--- src/rtl/duty_meter_multi.sv ---
// duty_meter_multi: multi-channel duty-cycle meter, sequential divide and BCD.
// Define DUTY_ROUND_EN for round-half-up percentages (default: floor).
module duty_meter_multi #(
    parameter int CHANNELS = 2,
    parameter int PRESCALE = 2500,
    parameter int WINDOW   = 200,
    parameter int CNT_W    = 16
) (
    input  logic                InputClock,
    input  logic                Reset,
    input  logic [CHANNELS-1:0] Signal,
    input  logic                DutyReady,
    output logic                DutyValid,
    output logic [3:0]          DutyChannel,
    output logic [6:0]          DutyPercent,
    output logic [11:0]         DutyBcd,
    output logic                Busy,
    output logic                Overrun
);

    localparam int NW = CNT_W + 7;
    localparam int RW = CNT_W + 1;
    localparam int SW = $clog2(NW + 1);
    localparam int PW = (PRESCALE > 1) ? $clog2(PRESCALE) : 1;

    localparam logic [PW-1:0]    PRE_LAST = PW'(PRESCALE - 1);
    localparam logic [CNT_W-1:0] WIN_LAST = CNT_W'(WINDOW - 1);
    localparam logic [RW-1:0]    DIVISOR  = RW'(WINDOW);
    localparam logic [NW-1:0]    HUNDRED  = NW'(100);
    localparam logic [SW-1:0]    DIV_LAST = SW'(NW - 1);
    localparam logic [SW-1:0]    BCD_LAST = SW'(6);
    localparam logic [3:0]       CH_LAST  = 4'(CHANNELS - 1);
`ifdef DUTY_ROUND_EN
    localparam logic [NW-1:0]    HALF     = NW'(WINDOW / 2);
`endif

    typedef enum logic [2:0] {
        S_IDLE,
        S_LOAD,
        S_DIV,
        S_BCD,
        S_PRESENT
    } state_t;

    state_t state_q, state_d;

    logic [CHANNELS-1:0] meta_q, sync_q;
    logic [PW-1:0]       pre_q, pre_d;
    logic [CNT_W-1:0]    win_q, win_d;
    logic [CNT_W-1:0]    high_q [CHANNELS];
    logic [CNT_W-1:0]    high_d [CHANNELS];
    logic [CNT_W-1:0]    snap_q [CHANNELS];
    logic [CNT_W-1:0]    snap_d [CHANNELS];

    logic [3:0]          ch_q, ch_d;
    logic [NW-1:0]       nq_q, nq_d;
    logic [CNT_W-1:0]    rem_q, rem_d;
    logic [SW-1:0]       step_q, step_d;
    logic [6:0]          bin_q, bin_d;
    logic [10:0]         bcd_q, bcd_d;
    logic [6:0]          pct_q, pct_d;
    logic                ovr_q, ovr_d;
    logic [3:0]          och_q, och_d;
    logic [6:0]          opct_q, opct_d;
    logic [11:0]         obcd_q, obcd_d;

    logic                tick;
    logic                win_end;
    logic [CNT_W-1:0]    snap_sel;
    logic [NW-1:0]       num;
    logic [RW-1:0]       trial;
    logic                take;
    logic [NW-1:0]       q_next;
    logic [3:0]          tens_a;
    logic [3:0]          ones_a;
    logic [11:0]         bcd_next;

    always_comb begin
        snap_sel = '0;
        for (int i = 0; i < CHANNELS; i++) begin
            if (ch_q == 4'(i)) snap_sel = snap_q[i];
        end
    end

    // Sample counters: a window end restarts them on the same edge it samples.
    always_comb begin
        tick    = (pre_q == PRE_LAST);
        win_end = tick && (win_q == WIN_LAST);
        pre_d   = tick ? '0 : pre_q + PW'(1);
        win_d   = win_q;
        high_d  = high_q;
        if (tick) begin
            win_d = win_end ? '0 : win_q + CNT_W'(1);
            for (int i = 0; i < CHANNELS; i++) begin
                high_d[i] = win_end ? '0 : high_q[i] + CNT_W'(sync_q[i]);
            end
        end
    end

    always_comb begin
        trial    = {rem_q, nq_q[NW-1]};
        take     = (trial >= DIVISOR);
        q_next   = {nq_q[NW-2:0], take};
        tens_a   = (bcd_q[7:4] >= 4'd5) ? bcd_q[7:4] + 4'd3 : bcd_q[7:4];
        ones_a   = (bcd_q[3:0] >= 4'd5) ? bcd_q[3:0] + 4'd3 : bcd_q[3:0];
        bcd_next = {bcd_q[10:8], tens_a, ones_a, bin_q[6]};
`ifdef DUTY_ROUND_EN
        num      = NW'(snap_sel) * HUNDRED + HALF;
`else
        num      = NW'(snap_sel) * HUNDRED;
`endif
    end

    always_comb begin
        state_d = state_q;
        ch_d    = ch_q;
        nq_d    = nq_q;
        rem_d   = rem_q;
        step_d  = step_q;
        bin_d   = bin_q;
        bcd_d   = bcd_q;
        pct_d   = pct_q;
        ovr_d   = ovr_q;
        och_d   = och_q;
        opct_d  = opct_q;
        obcd_d  = obcd_q;
        snap_d  = snap_q;

        // A busy pipeline keeps draining the old snapshot; flag the loss.
        if (win_end) begin
            if (state_q == S_IDLE) begin
                for (int i = 0; i < CHANNELS; i++) begin
                    snap_d[i] = high_q[i] + CNT_W'(sync_q[i]);
                end
                state_d = S_LOAD;
                ch_d    = '0;
            end else begin
                ovr_d = 1'b1;
            end
        end

        unique case (state_q)
            S_IDLE: begin
            end
            S_LOAD: begin
                nq_d    = num;
                rem_d   = '0;
                step_d  = '0;
                state_d = S_DIV;
            end
            S_DIV: begin
                rem_d  = take ? CNT_W'(trial - DIVISOR) : CNT_W'(trial);
                nq_d   = q_next;
                step_d = step_q + SW'(1);
                if (step_q == DIV_LAST) begin
                    pct_d   = (q_next > HUNDRED) ? 7'd100 : q_next[6:0];
                    bin_d   = (q_next > HUNDRED) ? 7'd100 : q_next[6:0];
                    bcd_d   = '0;
                    step_d  = '0;
                    state_d = S_BCD;
                end
            end
            S_BCD: begin
                bcd_d  = bcd_next[10:0];
                bin_d  = {bin_q[5:0], 1'b0};
                step_d = step_q + SW'(1);
                if (step_q == BCD_LAST) begin
                    obcd_d  = bcd_next;
                    opct_d  = pct_q;
                    och_d   = ch_q;
                    state_d = S_PRESENT;
                end
            end
            S_PRESENT: begin
                if (DutyReady) begin
                    if (ch_q == CH_LAST) begin
                        state_d = S_IDLE;
                    end else begin
                        ch_d    = ch_q + 4'd1;
                        state_d = S_LOAD;
                    end
                end
            end
            default: state_d = S_IDLE;
        endcase
    end

    always_ff @(posedge InputClock) begin
        if (Reset) begin
            state_q <= S_IDLE;
            meta_q  <= '0;
            sync_q  <= '0;
            pre_q   <= '0;
            win_q   <= '0;
            for (int i = 0; i < CHANNELS; i++) begin
                high_q[i] <= '0;
                snap_q[i] <= '0;
            end
            ch_q    <= '0;
            nq_q    <= '0;
            rem_q   <= '0;
            step_q  <= '0;
            bin_q   <= '0;
            bcd_q   <= '0;
            pct_q   <= '0;
            ovr_q   <= 1'b0;
            och_q   <= '0;
            opct_q  <= '0;
            obcd_q  <= '0;
        end else begin
            state_q <= state_d;
            meta_q  <= Signal;
            sync_q  <= meta_q;
            pre_q   <= pre_d;
            win_q   <= win_d;
            high_q  <= high_d;
            snap_q  <= snap_d;
            ch_q    <= ch_d;
            nq_q    <= nq_d;
            rem_q   <= rem_d;
            step_q  <= step_d;
            bin_q   <= bin_d;
            bcd_q   <= bcd_d;
            pct_q   <= pct_d;
            ovr_q   <= ovr_d;
            och_q   <= och_d;
            opct_q  <= opct_d;
            obcd_q  <= obcd_d;
        end
    end

    assign DutyValid   = (state_q == S_PRESENT);
    assign DutyChannel = och_q;
    assign DutyPercent = opct_q;
    assign DutyBcd     = obcd_q;
    assign Busy        = (state_q != S_IDLE);
    assign Overrun     = ovr_q;

endmodule
--- config.mk ---
export PLATFORM = ihp-sg13g2
export DESIGN_NAME = duty_meter_multi
export DESIGN_NICKNAME = d
export VERILOG_FILES = /design/src/rtl/duty_meter_multi.sv
export SDC_FILE = /design/constraint.sdc
export NUM_CORES = 1
export LEC_CHECK = 0
export ABC_AREA = 1
export BUFFER_PORTS_ARGS = -buffer_cell sg13g2_buf_4
export CAP_MARGIN = 20
export CORE_MARGIN = 35
export CORE_UTILIZATION = 60
export DETAILED_ROUTE_END_ITERATION = 10
export PLACE_DENSITY_LB_ADDON = 0.3
export SETUP_SLACK_MARGIN = 0.15
export SLEW_MARGIN = 10
export SYNTH_ARGS = -nofsm -noshare
export SYNTH_HDL_FRONTEND = slang
export SYNTH_SLANG_ARGS = --single-unit
--- constraint.sdc ---
create_clock -name InputClock -period 2.4 [get_ports InputClock]
set_input_delay 0.48 -clock InputClock [delete_from_list [all_inputs] [get_ports InputClock]]
set_output_delay 0.48 -clock InputClock [all_outputs]
set_load 0.02 [all_outputs]
==> out/qor.json, run 1 <==
{
  "finalCriticalPeriod": {"value": 2.629, "unit": "ns"},
  "routed_wirelength": {"value": 36700, "unit": "um"},
  "design.core.area": {"value": 31300, "unit": "um^2"},
  "postSynthAreaPerCell": {"value": 14.46, "unit": "um^2"},
  "synthToLayoutAreaGrowth": {"value": 24.51, "unit": "%"},
  "worst_skew_pair.late_latency": {"value": 0.37, "unit": "ns"},
  "r2r_setup_slack": {"value": -0.23, "unit": "ns"},
  "worst_hold_slack": {"value": 0.2598, "unit": "ns"},
  "hold_violation_total_from_the_final_report": {"value": 0},
  "timing.reg2reg.worst_path_depth": {"value": 26},
  "drv_fanout": {"value": 1},
  "worst_setup_slack_post_dpl": {"value": -0.08830, "unit": "ns"},
  "num-nets-final": {"value": 1781},
  "drc_errors": {"value": 0},
  "grt_overflow_total": {"value": 0},
  "synth_top_cell_by_area": {"value": "sg13g2_dfrbpq_1"},
  "violations": {"value": "max-fanout violations, negative setup slack"},
  "crit_path_end_kind": {"value": "register"},
  "critPathLaunchType": {"value": "register"},
  "cts_tree": {"value": "done"},
  "min_path_cells": {"value": 1},
  "final.setup.tns": {"value": -1.869, "unit": "ns"},
  "postSynth.topFlopCell": {"value": "sg13g2_dfrbpq_1"},
  "power_per_cell_area": {"value": 308.6, "unit": "nW/um^2"},
  "metal4_length": {"value": 2062, "unit": "um"},
  "critical-path-top-cell-by-count": {"value": "sg13g2_buf_1"},
  "setup.worst_path.class": {"value": "reg -> reg"},
  "chipHeight": {"value": 250.3, "unit": "um"},
  "gp_routability_congestion": {"value": 0.5002},
  "die_width": {"value": 250.3, "unit": "um"},
  "biggest_fanout_along_the_worst_timing_path": {"value": 6},
  "synth-seq-cells": {"value": 196},
  "origin_of_the_worst_setup_path": {"value": "ch_q[3]$_SDFF_PP0_"},
  "cp_data_required_time": {"value": 2.64, "unit": "ns"},
  "final_max_slew_viol_count": {"value": 0},
  "synth-warning-count": {"value": 1},
  "drt_first_pass_iters": {"value": 4},
  "synth-simple-area-share": {"value": 0.2267},
  "cellLeakagePower": {"value": 0.5964, "unit": "uW"},
  "cts_buffer_depth": {"value": 3},
  "drt-metal2-wl": {"value": 19740, "unit": "um"},
  "cap_violations": {"value": 0},
  "drtIter0Drc": {"value": 727},
  "outcome": {"value": "complete, but fails checks"},
  "wl_metal3": {"value": 14880, "unit": "um"},
  "syn_inst": {"value": 1349},
  "total_power": {"value": 7498, "unit": "uW"},
  "tapCellCount": {"value": 0},
  "clock_tree.root_cell": {"value": "sg13g2_buf_8"},
  "worst_ir_drop_vdd": {"value": 8579, "unit": "uV"},
  "tightest_slew": {"value": 0.4066, "unit": "ns"},
  "postLayoutSetupSlackWorst": {"value": -0.2294, "unit": "ns"},
  "worst_r2r_end": {"value": "nq_q[10]$_SDFFE_PP0P_"},
  "fmaxAchievable": {"value": 380.3, "unit": "MHz"},
  "hp_start": {"value": "meta_q[0]$_SDFF_PP0_"},
  "crit_arrival": {"value": 2.87, "unit": "ns"},
  "synth.top_cells.by_area": {"value": "sg13g2_dfrbpq_1 (49%), sg13g2_a21oi_1 (7.1%), sg13g2_nand2_1 (6.9%)"},
  "ys_seq_area_frac": {"value": 0.4921},
  "layout_worst_path_cycle_share": {"value": 1.096},
  "global_route_wire_length_before_repair": {"value": 57970, "unit": "um"},
  "dieArea": {"value": 62670, "unit": "um^2"},
  "num_vias": {"value": 10070},
  "cts_num_sinks": {"value": 196},
  "fillers": {"value": 1267},
  "number_of_antenna_violations_at_the_first_check_in_global_routing": {"value": 0},
  "number_of_buffers_created_by_cts": {"value": 49},
  "synth.area.mux_share": {"value": 0},
  "holdBufCountCts": {"value": 0},
  "place.port_buffers": {"value": 30},
  "via_per_inst": {"value": 5.665},
  "cts.clk_slew.worst_paths": {"value": 0.03, "unit": "ns"},
  "grt_max_degree": {"value": 17},
  "timing.critical_path.slowest_stage_cell": {"value": "sg13g2_xnor2_1"},
  "insertedDiodeCount": {"value": 0},
  "grt.total_usage": {"value": 0.07527},
  "share_of_the_synthesized_area_in_compound_gates_ao_oa_aoi_oai": {"value": 0.1595},
  "critical_path.max_stage_delay": {"value": 0.19, "unit": "ns"},
  "floorplan.initialDensity": {"value": 0.6234},
  "reg2reg_from": {"value": "ch_q[3]$_SDFF_PP0_"},
  "io_pins": {"value": 31},
  "synth_top_cell_area_share": {"value": 0.4921},
  "antenna_left": {"value": 0},
  "place_hpwl": {"value": 25790, "unit": "um"},
  "post_synth_xor_area_fraction": {"value": 0.05282},
  "routedWlPerCell": {"value": 20.64, "unit": "um"},
  "post_synthesis_cell_area": {"value": 19510, "unit": "um^2"},
  "relSlewSlack": {"value": 0.8378},
  "setup-violations-final": {"value": 12},
  "final_layout_size_suffix_gt1_frac": {"value": 0.1282},
  "min-delay-path-class": {"value": "reg -> reg"},
  "ctsHtreeMaxLevel": {"value": 5},
  "grt_setup_unrepaired": {"value": "true"},
  "finClkSkew": {"value": 0.009315, "unit": "ns"},
  "via_count_of_the_first_global_routing_pass": {"value": 9694},
  "holdPathEnd": {"value": "sync_q[0]$_SDFF_PP0_"},
  "synth_comb_area_leader": {"value": "simple AND/OR/NAND/NOR gates"},
  "row_count": {"value": 46},
  "post_synth_num_cell_types": {"value": 35}
}
## worst max-delay path by stage
stage                                    to  slack (ns)  cells after the start
floorplan             nq_q[20]$_SDFFE_PP0P_        0.20                     27
detailed placement    nq_q[22]$_SDFFE_PP0P_       -0.09                     27
CTS                   nq_q[22]$_SDFFE_PP0P_        0.03                     27
finish                nq_q[10]$_SDFFE_PP0P_       -0.23                     26
global placement    high_q[31]$_SDFFE_PP0P_        0.06                     24
global route          nq_q[10]$_SDFFE_PP0P_       -0.40                     26
## placed cells by master, fill, tap and decap left out, drive strengths merged
cell type	n
buf	288
nand2	209
tiehi	196
dfrbpq	196
inv	166
a21oi	160
o21ai	139
nor2	120
xnor2	63
nand3	56
nor3	48
nor2b	38
nand2b	27
a22oi	24
nor4	11
and2	9
xor2	8
nand4	5
a221oi	4
a21o	3
and3	3
nand3b	2
or2	2
or4	1
## metrics by stage
step / instances / utilization / area, um^2
after CTS: 1737 / 0.7603 / 23800
after global routing: 1778 / 0.7762 / 24290
after floorplan: 1544 / - / 20930
final: 1778 / 0.7762 / 24290
after global placement: 1611 / 0.6907 / 21620
after detailed placement: 1611 / 0.6907 / 21620
## state kept, by name, indices dropped and copies added, names as in the netlist, 3 cells and up
name / flops
DutyBcd: 12
DutyChannel: 4
DutyPercent: 7
bcd_q: 11
bin_q: 7
ch_q: 4
high_q: 32
nq_q: 23
pct_q: 7
pre_q: 12
rem_q: 16
snap_q: 32
state_q: 3
step_q: 5
win_q: 16
## area by class of cell
cell class              instances  area (um^2)  area share
clock buffers                  49         1504     0.06191
clock inverters                 4        21.77   0.0008962
inverters                     162        919.9     0.03786
multi-input cells             932         8816      0.3629
flip-flops and latches        196         9615      0.3957
tie cells                     196         1422     0.05855
repair buffers                239         1996     0.08215
## cells in the mapped netlist, types with 8 or more instances
cell and n:
sg13g2_nand2_2 24, sg13g2_xor2_1 8, sg13g2_buf_1 52, sg13g2_nor3_1 47, sg13g2_o21ai_1 139, sg13g2_a21oi_2 8
sg13g2_and2_1 8, sg13g2_nor2_1 113, sg13g2_dfrbpq_1 196, sg13g2_a22oi_1 24, sg13g2_nand2b_1 25, sg13g2_nand3_1 56
sg13g2_nor2b_1 33, sg13g2_nand2_1 185, sg13g2_xnor2_1 63, sg13g2_nor4_1 11, sg13g2_a21oi_1 152, sg13g2_inv_1 157
## logic make-up (layout without fill, tap and decap cells)
family | after synthesis | in the layout
AO/OA/AOI/OAI | 330 | 330
flip-flops | 196 | 196
XOR/XNOR | 71 | 71
other | 1 | 196
AND/OR/NAND/NOR | 531 | 531
buffers and inverters | 220 | 454
## power breakdown
group | switching [uW] | internal, uW
clock | 990 | 1980
sequential | 2.30 | 4430
combinational | 77.1 | 15.8
total | 1070 | 6430
## critical path: cells and delay by family, from the launching register on
| family | cells | cell delay, ns |
|---|---|---|
| buffers and inverters | 13 | 0.97 |
| AO/OA/AOI/OAI | 3 | 0.24 |
| flip-flops | 1 | 0.18 |
| XOR/XNOR | 2 | 0.33 |
| AND/OR/NAND/NOR | 8 | 0.76 |
## what timing repair did
item	CTS	global route
setup endpoints to repair	24	43
endpoints found under the hold margin	0	0
resized for setup	33	61
setup buffers	73	41
pin swaps	20	52
## metal layers
metal,global-route usage,vias up,share of wire
Metal1,-,5233,-
Metal2,0.1974,4487,0.54
Metal3,0.1110,351,0.41
Metal4,0.001652,2,0.056
Metal5,0,-,0.00027
No activity file was read; power rests on OpenSTA's default activity.
==> run 2: changes to the inputs <==
Settings changed: SETUP_SLACK_MARGIN 0.15 to 0.02.
==> out/qor.json, run 2 (synthesis results as in run 1) <==
{
  "outcome": {"value": "complete, but fails checks", "change": "unchanged"},
  "violations": {"value": "max-fanout violations, negative setup slack", "change": "unchanged"},
  "place.port_buffers": {"value": 30, "change": "unchanged"},
  "holdPathEnd": {"value": "sync_q[0]$_SDFF_PP0_", "change": "unchanged"},
  "cts.clk_slew.worst_paths": {"value": 0.03, "unit": "ns", "change": "about the same"},
  "final_max_slew_viol_count": {"value": 0, "change": "unchanged"},
  "ctsHtreeMaxLevel": {"value": 5, "change": "unchanged"},
  "worst_ir_drop_vdd": {"value": 8510, "unit": "uV", "change": "was 8579 uV"},
  "clock_tree.root_cell": {"value": "sg13g2_buf_8", "change": "unchanged"},
  "tapCellCount": {"value": 0, "change": "unchanged"},
  "layout.cells.most_common_list": {"value": "sg13g2_tiehi (196), sg13g2_dfrbpq_1 (193), sg13g2_nand2_1 (171), sg13g2_inv_1 (159), sg13g2_a21oi_1 (150)", "change": "was sg13g2_tiehi (196), sg13g2_buf_1 (193), sg13g2_dfrbpq_1 (189), sg13g2_nand2_1 (167), sg13g2_inv_1 (151)"},
  "min_path_cells": {"value": 1, "change": "unchanged"},
  "cp_data_required_time": {"value": 2.65, "unit": "ns", "change": "was 2.64 ns"},
  "routed_wirelength": {"value": 35130, "unit": "um", "change": "was 36700 um"},
  "dieArea": {"value": 62670, "unit": "um^2", "change": "unchanged"},
  "antenna_left": {"value": 0, "change": "unchanged"},
  "number_of_antenna_violations_at_the_first_check_in_global_routing": {"value": 0, "change": "unchanged"},
  "min-delay-path-class": {"value": "reg -> reg", "change": "unchanged"},
  "finClkSkew": {"value": 0.008882, "unit": "ns", "change": "was 0.009315 ns"},
  "insertedDiodeCount": {"value": 0, "change": "unchanged"},
  "reg.largest.list": {"value": "high_q x32, snap_q x32, nq_q x23", "change": "unchanged"},
  "layout.cells.most_common": {"value": "sg13g2_tiehi", "change": "unchanged"},
  "hold_violation_total_from_the_final_report": {"value": 0, "change": "unchanged"},
  "drt_first_pass_iters": {"value": 4, "change": "unchanged"},
  "r2r_setup_slack": {"value": -0.14, "unit": "ns", "change": "was -0.23 ns"},
  "cellLeakagePower": {"value": 0.6189, "unit": "uW", "change": "was 0.5964 uW"},
  "critical_path.max_stage_delay": {"value": 0.21, "unit": "ns", "change": "was 0.19 ns"},
  "cap_violations": {"value": 0, "change": "unchanged"},
  "layout_worst_path_cycle_share": {"value": 1.058, "change": "was 1.096"},
  "synthToLayoutAreaGrowth": {"value": 21.52, "unit": "%", "change": "was 24.51%"},
  "worst_hold_slack": {"value": 0.2607, "unit": "ns", "change": "was 0.2598 ns"},
  "cts_buffer_depth": {"value": 3, "change": "unchanged"},
  "drtIter0Drc": {"value": 621, "change": "was 727"},
  "row_count": {"value": 46, "change": "unchanged"},
  "final_layout_size_suffix_gt1_frac": {"value": 0.1139, "change": "was 0.1282"},
  "cts_num_sinks": {"value": 196, "change": "unchanged"},
  "via_count_of_the_first_global_routing_pass": {"value": 9453, "change": "was 9694"},
  "critical_path.n_buffers_inverters": {"value": 2, "change": "was 13"},
  "final.setup.tns": {"value": -0.6492, "unit": "ns", "change": "was -1.869 ns"},
  "floorplan.initialDensity": {"value": 0.6234, "change": "unchanged"},
  "grt.total_usage": {"value": 0.07233, "change": "was 0.07527"},
  "critPathLaunchType": {"value": "register", "change": "unchanged"},
  "worst_skew_pair.late_latency": {"value": 0.37, "unit": "ns", "change": "about the same"},
  "num-nets-final": {"value": 1715, "change": "was 1781"},
  "postLayoutSetupSlackWorst": {"value": -0.1394, "unit": "ns", "change": "was -0.2294 ns"},
  "relSlewSlack": {"value": 0.8391, "change": "was 0.8378"},
  "tightest_slew": {"value": 0.4035, "unit": "ns", "change": "was 0.4066 ns"},
  "power_per_cell_area": {"value": 316.2, "unit": "nW/um^2", "change": "was 308.6 nW/um^2"},
  "worst_r2r_end": {"value": "nq_q[21]$_SDFFE_PP0P_", "change": "was nq_q[10]$_SDFFE_PP0P_"},
  "critical-path-top-cell-by-count": {"value": "sg13g2_nand2_2", "change": "was sg13g2_buf_1"},
  "setup.worst_path.class": {"value": "reg -> reg", "change": "unchanged"},
  "via_per_inst": {"value": 5.675, "change": "was 5.665"},
  "global_route_wire_length_before_repair": {"value": 55910, "unit": "um", "change": "was 57970 um"},
  "finalCriticalPeriod": {"value": 2.539, "unit": "ns", "change": "was 2.629 ns"},
  "grt_max_degree": {"value": 17, "change": "unchanged"},
  "fmaxAchievable": {"value": 393.8, "unit": "MHz", "change": "was 380.3 MHz"},
  "holdBufCountCts": {"value": 0, "change": "unchanged"},
  "io_pins": {"value": 31, "change": "unchanged"},
  "crit_arrival": {"value": 2.79, "unit": "ns", "change": "was 2.87 ns"},
  "hp_start": {"value": "meta_q[0]$_SDFF_PP0_", "change": "unchanged"},
  "gp_routability_congestion": {"value": 0.5002, "change": "unchanged"},
  "drv_fanout": {"value": 1, "change": "unchanged"},
  "worst_path_dominant_cell_family": {"value": "simple AND/OR/NAND/NOR gates", "change": "was buffers and inverters"},
  "setup-violations-final": {"value": 7, "change": "was 12"},
  "design.core.area": {"value": 31300, "unit": "um^2", "change": "unchanged"},
  "reg2reg_from": {"value": "ch_q[1]$_SDFF_PP0_", "change": "was ch_q[3]$_SDFF_PP0_"},
  "biggest_fanout_along_the_worst_timing_path": {"value": 5, "change": "was 6"},
  "timing.critical_path.slowest_stage_cell": {"value": "sg13g2_dfrbpq_1", "change": "was sg13g2_xnor2_1"},
  "num_vias": {"value": 9715, "change": "was 10070"},
  "grt_overflow_total": {"value": 0, "change": "unchanged"},
  "number_of_buffers_created_by_cts": {"value": 49, "change": "unchanged"},
  "worst_setup_slack_post_dpl": {"value": -0.08830, "unit": "ns", "change": "unchanged"},
  "drc_errors": {"value": 0, "change": "unchanged"},
  "timing.reg2reg.worst_path_depth": {"value": 30, "change": "was 26"},
  "crit_path_end_kind": {"value": "register", "change": "unchanged"},
  "die_width": {"value": 250.3, "unit": "um", "change": "unchanged"},
  "routedWlPerCell": {"value": 20.52, "unit": "um", "change": "was 20.64 um"},
  "place_hpwl": {"value": 25790, "unit": "um", "change": "unchanged"},
  "cts_tree": {"value": "done", "change": "unchanged"},
  "chipHeight": {"value": 250.3, "unit": "um", "change": "unchanged"},
  "grt_setup_unrepaired": {"value": "true", "change": "unchanged"}
}
-- run 2: metal layers --
metal,wire length (um),track usage,up-vias
Metal2,19310,0.1870,4340
Metal4,1270,0.0002753,0
Metal3,14550,0.1099,271
Metal5,0,0,-
Metal1,-,-,5104
-- run 2: cell type report --
| cell class | instances | area [um^2] |
|---|---|---|
| Timing Repair Buffer | 173 | 1508 |
| Multi-Input combinational cell | 932 | 8738 |
| Tie cell | 196 | 1422 |
| Inverter | 162 | 909.0 |
| Clock inverter | 4 | 21.77 |
| Fill cell | 1342 | 7588 |
| Sequential cell | 196 | 9607 |
| Clock buffer | 49 | 1504 |
-- run 2: power by group --
group	switching, uW	total, uW	internal, uW
Sequential	2.30	4430	4430
Combinational	76.8	92.7	15.8
Clock	990	2970	1980
-- run 2: what timing repair did --
| action | in CTS | in global routing |
|---|---|---|
| resized for setup | 20 | 42 |
| setup endpoints to repair | 16 | 31 |
| hold endpoints to repair | 0 | 0 |
| setup buffers | 22 | 28 |
| pin swaps | 17 | 34 |
-- run 2: worst max path at each step --
stage / startpoint / end / slack (ns) / cells after the start
4_1_cts: ch_q[3]$_SDFF_PP0_ / nq_q[22]$_SDFFE_PP0P_ / 0.001 / 30
3_5_place_dp: ch_q[0]$_SDFF_PP0_ / nq_q[22]$_SDFFE_PP0P_ / -0.09 / 27
2_1_floorplan: ch_q[1]$_SDFF_PP0_ / nq_q[20]$_SDFFE_PP0P_ / 0.20 / 27
5_1_grt: ch_q[1]$_SDFF_PP0_ / nq_q[21]$_SDFFE_PP0P_ / -0.29 / 29
3_3_place_gp: high_q[16]$_SDFFE_PP0P_ / high_q[31]$_SDFFE_PP0P_ / 0.06 / 24
6_report: ch_q[1]$_SDFF_PP0_ / nq_q[21]$_SDFFE_PP0P_ / -0.14 / 30
-- run 2: stage by stage --
stage                     power [uW]  cells  cell area, um^2    util
after floorplan                 4534   1544            20930       -
after global placement          4555   1611            21620  0.6907
after detailed placement        4556   1611            21620  0.6907
after CTS                       7516   1686            23380  0.7471
after global routing            7666   1712            23710  0.7576
final                           7497   1712            23710  0.7576
==> run 3: changes to the inputs <==
Settings changed: ABC_AREA 1 to not set, REMOVE_ABC_BUFFERS set to 1.
==> out/qor.json, run 3 <==
{
  "outcome": {"value": "complete, but fails checks", "change": "unchanged"},
  "violations": {"value": "max-fanout violations", "change": "was max-fanout violations, negative setup slack"},
  "ys_seq_area_frac": {"value": 0.4417, "change": "was 0.4921"},
  "cts.clk_slew.worst_paths": {"value": 0.03, "unit": "ns", "change": "about the same"},
  "crit_chain": {"value": "nor3_2 > buf_8 > buf_2 > buf_1 > nand2_2 > buf_1 > xnor2_1 > xnor2_1 > buf_1 > nor3_2 > a21oi_2 > a21o_1 > and3_1 > o21ai_1 > buf_2 > or2_1 > nand4_1 > o21ai_1"},
  "final_max_slew_viol_count": {"value": 0, "change": "unchanged"},
  "chipHeight": {"value": 260.3, "unit": "um", "change": "was 250.3 um"},
  "number_of_buffers_created_by_cts": {"value": 49, "change": "unchanged"},
  "fmaxAchievable": {"value": 431.6, "unit": "MHz", "change": "was 393.8 MHz"},
  "num-nets-final": {"value": 1740, "change": "was 1715"},
  "crit_path_end_kind": {"value": "register", "change": "unchanged"},
  "via_count_of_the_first_global_routing_pass": {"value": 9974, "change": "was 9453"},
  "grt_overflow_total": {"value": 0, "change": "unchanged"},
  "finalCriticalPeriod": {"value": 2.317, "unit": "ns", "change": "was 2.539 ns"},
  "via_per_inst": {"value": 5.846, "change": "was 5.675"},
  "number_of_antenna_violations_at_the_first_check_in_global_routing": {"value": 0, "change": "unchanged"},
  "layout_worst_path_cycle_share": {"value": 0.9655, "change": "was 1.058"},
  "synthToLayoutAreaGrowth": {"value": 15.37, "unit": "%", "change": "was 21.52%"},
  "layout.cells.most_common": {"value": "sg13g2_nand2_1", "change": "was sg13g2_tiehi"},
  "syn_inst": {"value": 1438, "change": "was 1349"},
  "critical-path-top-cell-by-count": {"value": "sg13g2_buf_1", "change": "was sg13g2_nand2_2"},
  "relSlewSlack": {"value": 0.8294, "change": "was 0.8391"},
  "yosys.cell_count.top_type": {"value": "sg13g2_nand2_1", "change": "was sg13g2_dfrbpq_1"},
  "cellLeakagePower": {"value": 0.7652, "unit": "uW", "change": "was 0.6189 uW"},
  "place.port_buffers": {"value": 30, "change": "unchanged"},
  "finClkSkew": {"value": 0.01024, "unit": "ns", "change": "was 0.008882 ns"},
  "tapCellCount": {"value": 0, "change": "unchanged"},
  "design.core.area": {"value": 35210, "unit": "um^2", "change": "was 31300 um^2"},
  "routedWlPerCell": {"value": 20.94, "unit": "um", "change": "was 20.52 um"},
  "grt_max_degree": {"value": 17, "change": "unchanged"},
  "dieArea": {"value": 67780, "unit": "um^2", "change": "was 62670 um^2"},
  "drt_first_pass_iters": {"value": 4, "change": "unchanged"},
  "drv_fanout": {"value": 1, "change": "unchanged"},
  "cts_buffer_depth": {"value": 3, "change": "unchanged"},
  "reg.largest.list": {"value": "high_q x32, snap_q x32, nq_q x23", "change": "unchanged"},
  "fillers": {"value": 1665, "change": "was 1342"},
  "tightest_slew": {"value": 0.4278, "unit": "ns", "change": "was 0.4035 ns"},
  "global_route_wire_length_before_repair": {"value": 59040, "unit": "um", "change": "was 55910 um"},
  "synth.top_cells.by_count": {"value": "sg13g2_nand2_1 (204), sg13g2_dfrbpq_1 (196), sg13g2_nor2_1 (160), sg13g2_a21oi_1 (113), sg13g2_o21ai_1 (111)", "change": "was sg13g2_dfrbpq_1 (196), sg13g2_nand2_1 (185), sg13g2_inv_1 (157), sg13g2_a21oi_1 (152), sg13g2_o21ai_1 (139)"},
  "drc_errors": {"value": 0, "change": "unchanged"},
  "synth.top_cells.by_area": {"value": "sg13g2_dfrbpq_1 (44%), sg13g2_nand2_1 (6.8%), sg13g2_nor2_1 (5.3%)", "change": "was sg13g2_dfrbpq_1 (49%), sg13g2_a21oi_1 (7.1%), sg13g2_nand2_1 (6.9%)"},
  "timing.critical_path.slowest_stage_cell": {"value": "sg13g2_dfrbpq_1", "change": "unchanged"},
  "place_area": {"value": 23130, "unit": "um^2", "change": "was 21620 um^2"},
  "insertedDiodeCount": {"value": 0, "change": "unchanged"},
  "worst_skew_pair.late_latency": {"value": 0.38, "unit": "ns", "change": "was 0.37 ns"},
  "postSynth.topFlopCell": {"value": "sg13g2_dfrbpq_1", "change": "unchanged"},
  "cap_violations": {"value": 0, "change": "unchanged"},
  "biggest_fanout_along_the_worst_timing_path": {"value": 4, "change": "was 5"},
  "layout.cells.most_common_list": {"value": "sg13g2_nand2_1 (202), sg13g2_tiehi (196), sg13g2_dfrbpq_1 (195), sg13g2_nor2_1 (159), sg13g2_buf_1 (135)", "change": "was sg13g2_tiehi (196), sg13g2_dfrbpq_1 (193), sg13g2_nand2_1 (171), sg13g2_inv_1 (159), sg13g2_a21oi_1 (150)"},
  "design_area": {"value": 25080, "unit": "um^2", "change": "was 23710 um^2"},
  "crit_arrival": {"value": 2.57, "unit": "ns", "change": "was 2.79 ns"},
  "num_vias": {"value": 10160, "change": "was 9715"},
  "cp_data_required_time": {"value": 2.65, "unit": "ns", "change": "about the same"},
  "die_width": {"value": 260.3, "unit": "um", "change": "was 250.3 um"},
  "power_per_cell_area": {"value": 298.6, "unit": "nW/um^2", "change": "was 316.2 nW/um^2"},
  "clock_tree.root_cell": {"value": "sg13g2_buf_8", "change": "unchanged"},
  "synth-warning-count": {"value": 1, "change": "unchanged"},
  "critPathLaunchType": {"value": "register", "change": "unchanged"},
  "setup.worst_path.class": {"value": "reg -> reg", "change": "unchanged"},
  "critical_path.max_stage_delay": {"value": 0.21, "unit": "ns", "change": "about the same"},
  "synth-seq-cells": {"value": 196, "change": "unchanged"},
  "ctsHtreeMaxLevel": {"value": 5, "change": "unchanged"},
  "postSynthAreaPerCell": {"value": 15.12, "unit": "um^2", "change": "was 14.46 um^2"},
  "antenna_left": {"value": 0, "change": "unchanged"},
  "place_hpwl": {"value": 27180, "unit": "um", "change": "was 25790 um"},
  "min-delay-path-class": {"value": "in -> reg", "change": "was reg -> reg"},
  "final_layout_size_suffix_gt1_frac": {"value": 0.08117, "change": "was 0.1139"},
  "r2r_setup_slack": {"value": 0.08, "unit": "ns", "change": "was -0.14 ns"},
  "cts_tree": {"value": "done", "change": "unchanged"},
  "cts_num_sinks": {"value": 196, "change": "unchanged"},
  "grt.total_usage": {"value": 0.06842, "change": "was 0.07233"},
  "worst_ir_drop_vdd": {"value": 5047, "unit": "uV", "change": "was 8510 uV"},
  "gp_routability_congestion": {"value": 0.4777, "change": "was 0.5002"},
  "synth_top_cell_area_share": {"value": 0.4417, "change": "was 0.4921"},
  "synth_top_cell_by_area": {"value": "sg13g2_dfrbpq_1", "change": "unchanged"},
  "post_synthesis_cell_area": {"value": 21740, "unit": "um^2", "change": "was 19510 um^2"},
  "setup-violations-final": {"value": 0, "change": "was 7"},
  "floorplan.initialDensity": {"value": 0.6174, "change": "was 0.6234"},
  "drtIter0Drc": {"value": 602, "change": "was 621"},
  "holdBufCountCts": {"value": 0, "change": "unchanged"},
  "io_pins": {"value": 31, "change": "unchanged"},
  "post_synth_num_cell_types": {"value": 40, "change": "was 35"},
  "total_power": {"value": 7489, "unit": "uW", "change": "was 7497 uW"},
  "row_count": {"value": 49, "change": "was 46"},
  "hold_violation_total_from_the_final_report": {"value": 0, "change": "unchanged"},
  "routed_wirelength": {"value": 36380, "unit": "um", "change": "was 35130 um"}
}
## run 3: per-stage QoR
| step | cells | hold WS (ns) | setup WS, ns | util | TNS [ns] |
|---|---|---|---|---|---|
| 2_1_floorplan | 1496 | 0.2432 | -0.4017 | - | -3.793 |
| 3_3_place_gp | 1646 | 0.2502 | 0.06589 | 0.6569 | 0 |
| 3_5_place_dp | 1646 | 0.2545 | 0.004280 | 0.6569 | 0 |
| 4_1_cts | 1700 | 0.2279 | 0.04137 | 0.7006 | 0 |
| 5_1_grt | 1737 | 0.2319 | -0.04357 | 0.7123 | -0.06693 |
| 6_report | 1737 | 0.2606 | 0.08291 | 0.7123 | 0 |
## run 3: kinds of logic after synthesis
family          share of synthesized area
simple gates                       0.2499
compound gates                     0.1392
flops                              0.4417
buf+inv                           0.06678
xor+xnor                          0.07613
mux                               0.02596
other cells                     0.0003339
## run 3: area by class of cell
| type | instances | area [um^2] | area share |
|---|---|---|---|
| Sequential cell | 196 | 9604 | 0.3829 |
| Tie cell | 196 | 1422 | 0.05672 |
| Timing Repair Buffer | 188 | 1700 | 0.06779 |
| Inverter | 17 | 94.35 | 0.003762 |
| Multi-Input combinational cell | 1087 | 10730 | 0.4279 |
| Clock inverter | 4 | 21.77 | 0.0008682 |
| Clock buffer | 49 | 1504 | 0.05998 |
## run 3: where the power goes
| part | total, uW | internal, uW | switching, uW |
|---|---|---|---|
| clock network | 2960 | 1980 | 976 |
| logic | 96.1 | 19.3 | 76.7 |
| registers | 4430 | 4430 | 3.90 |
## run 3: final timing paths
kind | startpoint | end | cells past startpoint
max | ch_q[3]$_SDFF_PP0_ | nq_q[19]$_SDFFE_PP0P_ | 18
min | Signal[1] | meta_q[1]$_SDFF_PP0_ | 2
max reg2reg | ch_q[3]$_SDFF_PP0_ | nq_q[19]$_SDFFE_PP0P_ | 18
min reg2reg | meta_q[1]$_SDFF_PP0_ | sync_q[1]$_SDFF_PP0_ | 1
## run 3: metal layers
metal   global-route usage  wire, um
Metal5                   0        12
Metal2              0.1856     21170
Metal4           0.0009932      1231
Metal3             0.09636     13970
## run 3: repair_timing
action                     CTS  global route
resized for setup            1            32
pin swaps                    1            23
setup endpoints to repair    1            20
setup buffers                1            37
## run 3: worst max-delay path: cells and delay by family, from the launching register on
kind                   cells  cell delay [ns]
AO/OA/AOI/OAI              4             0.49
buffers and inverters      6             0.62
AND/OR/NAND/NOR            6             0.62
XOR/XNOR                   2             0.26
flip-flops                 1             0.21
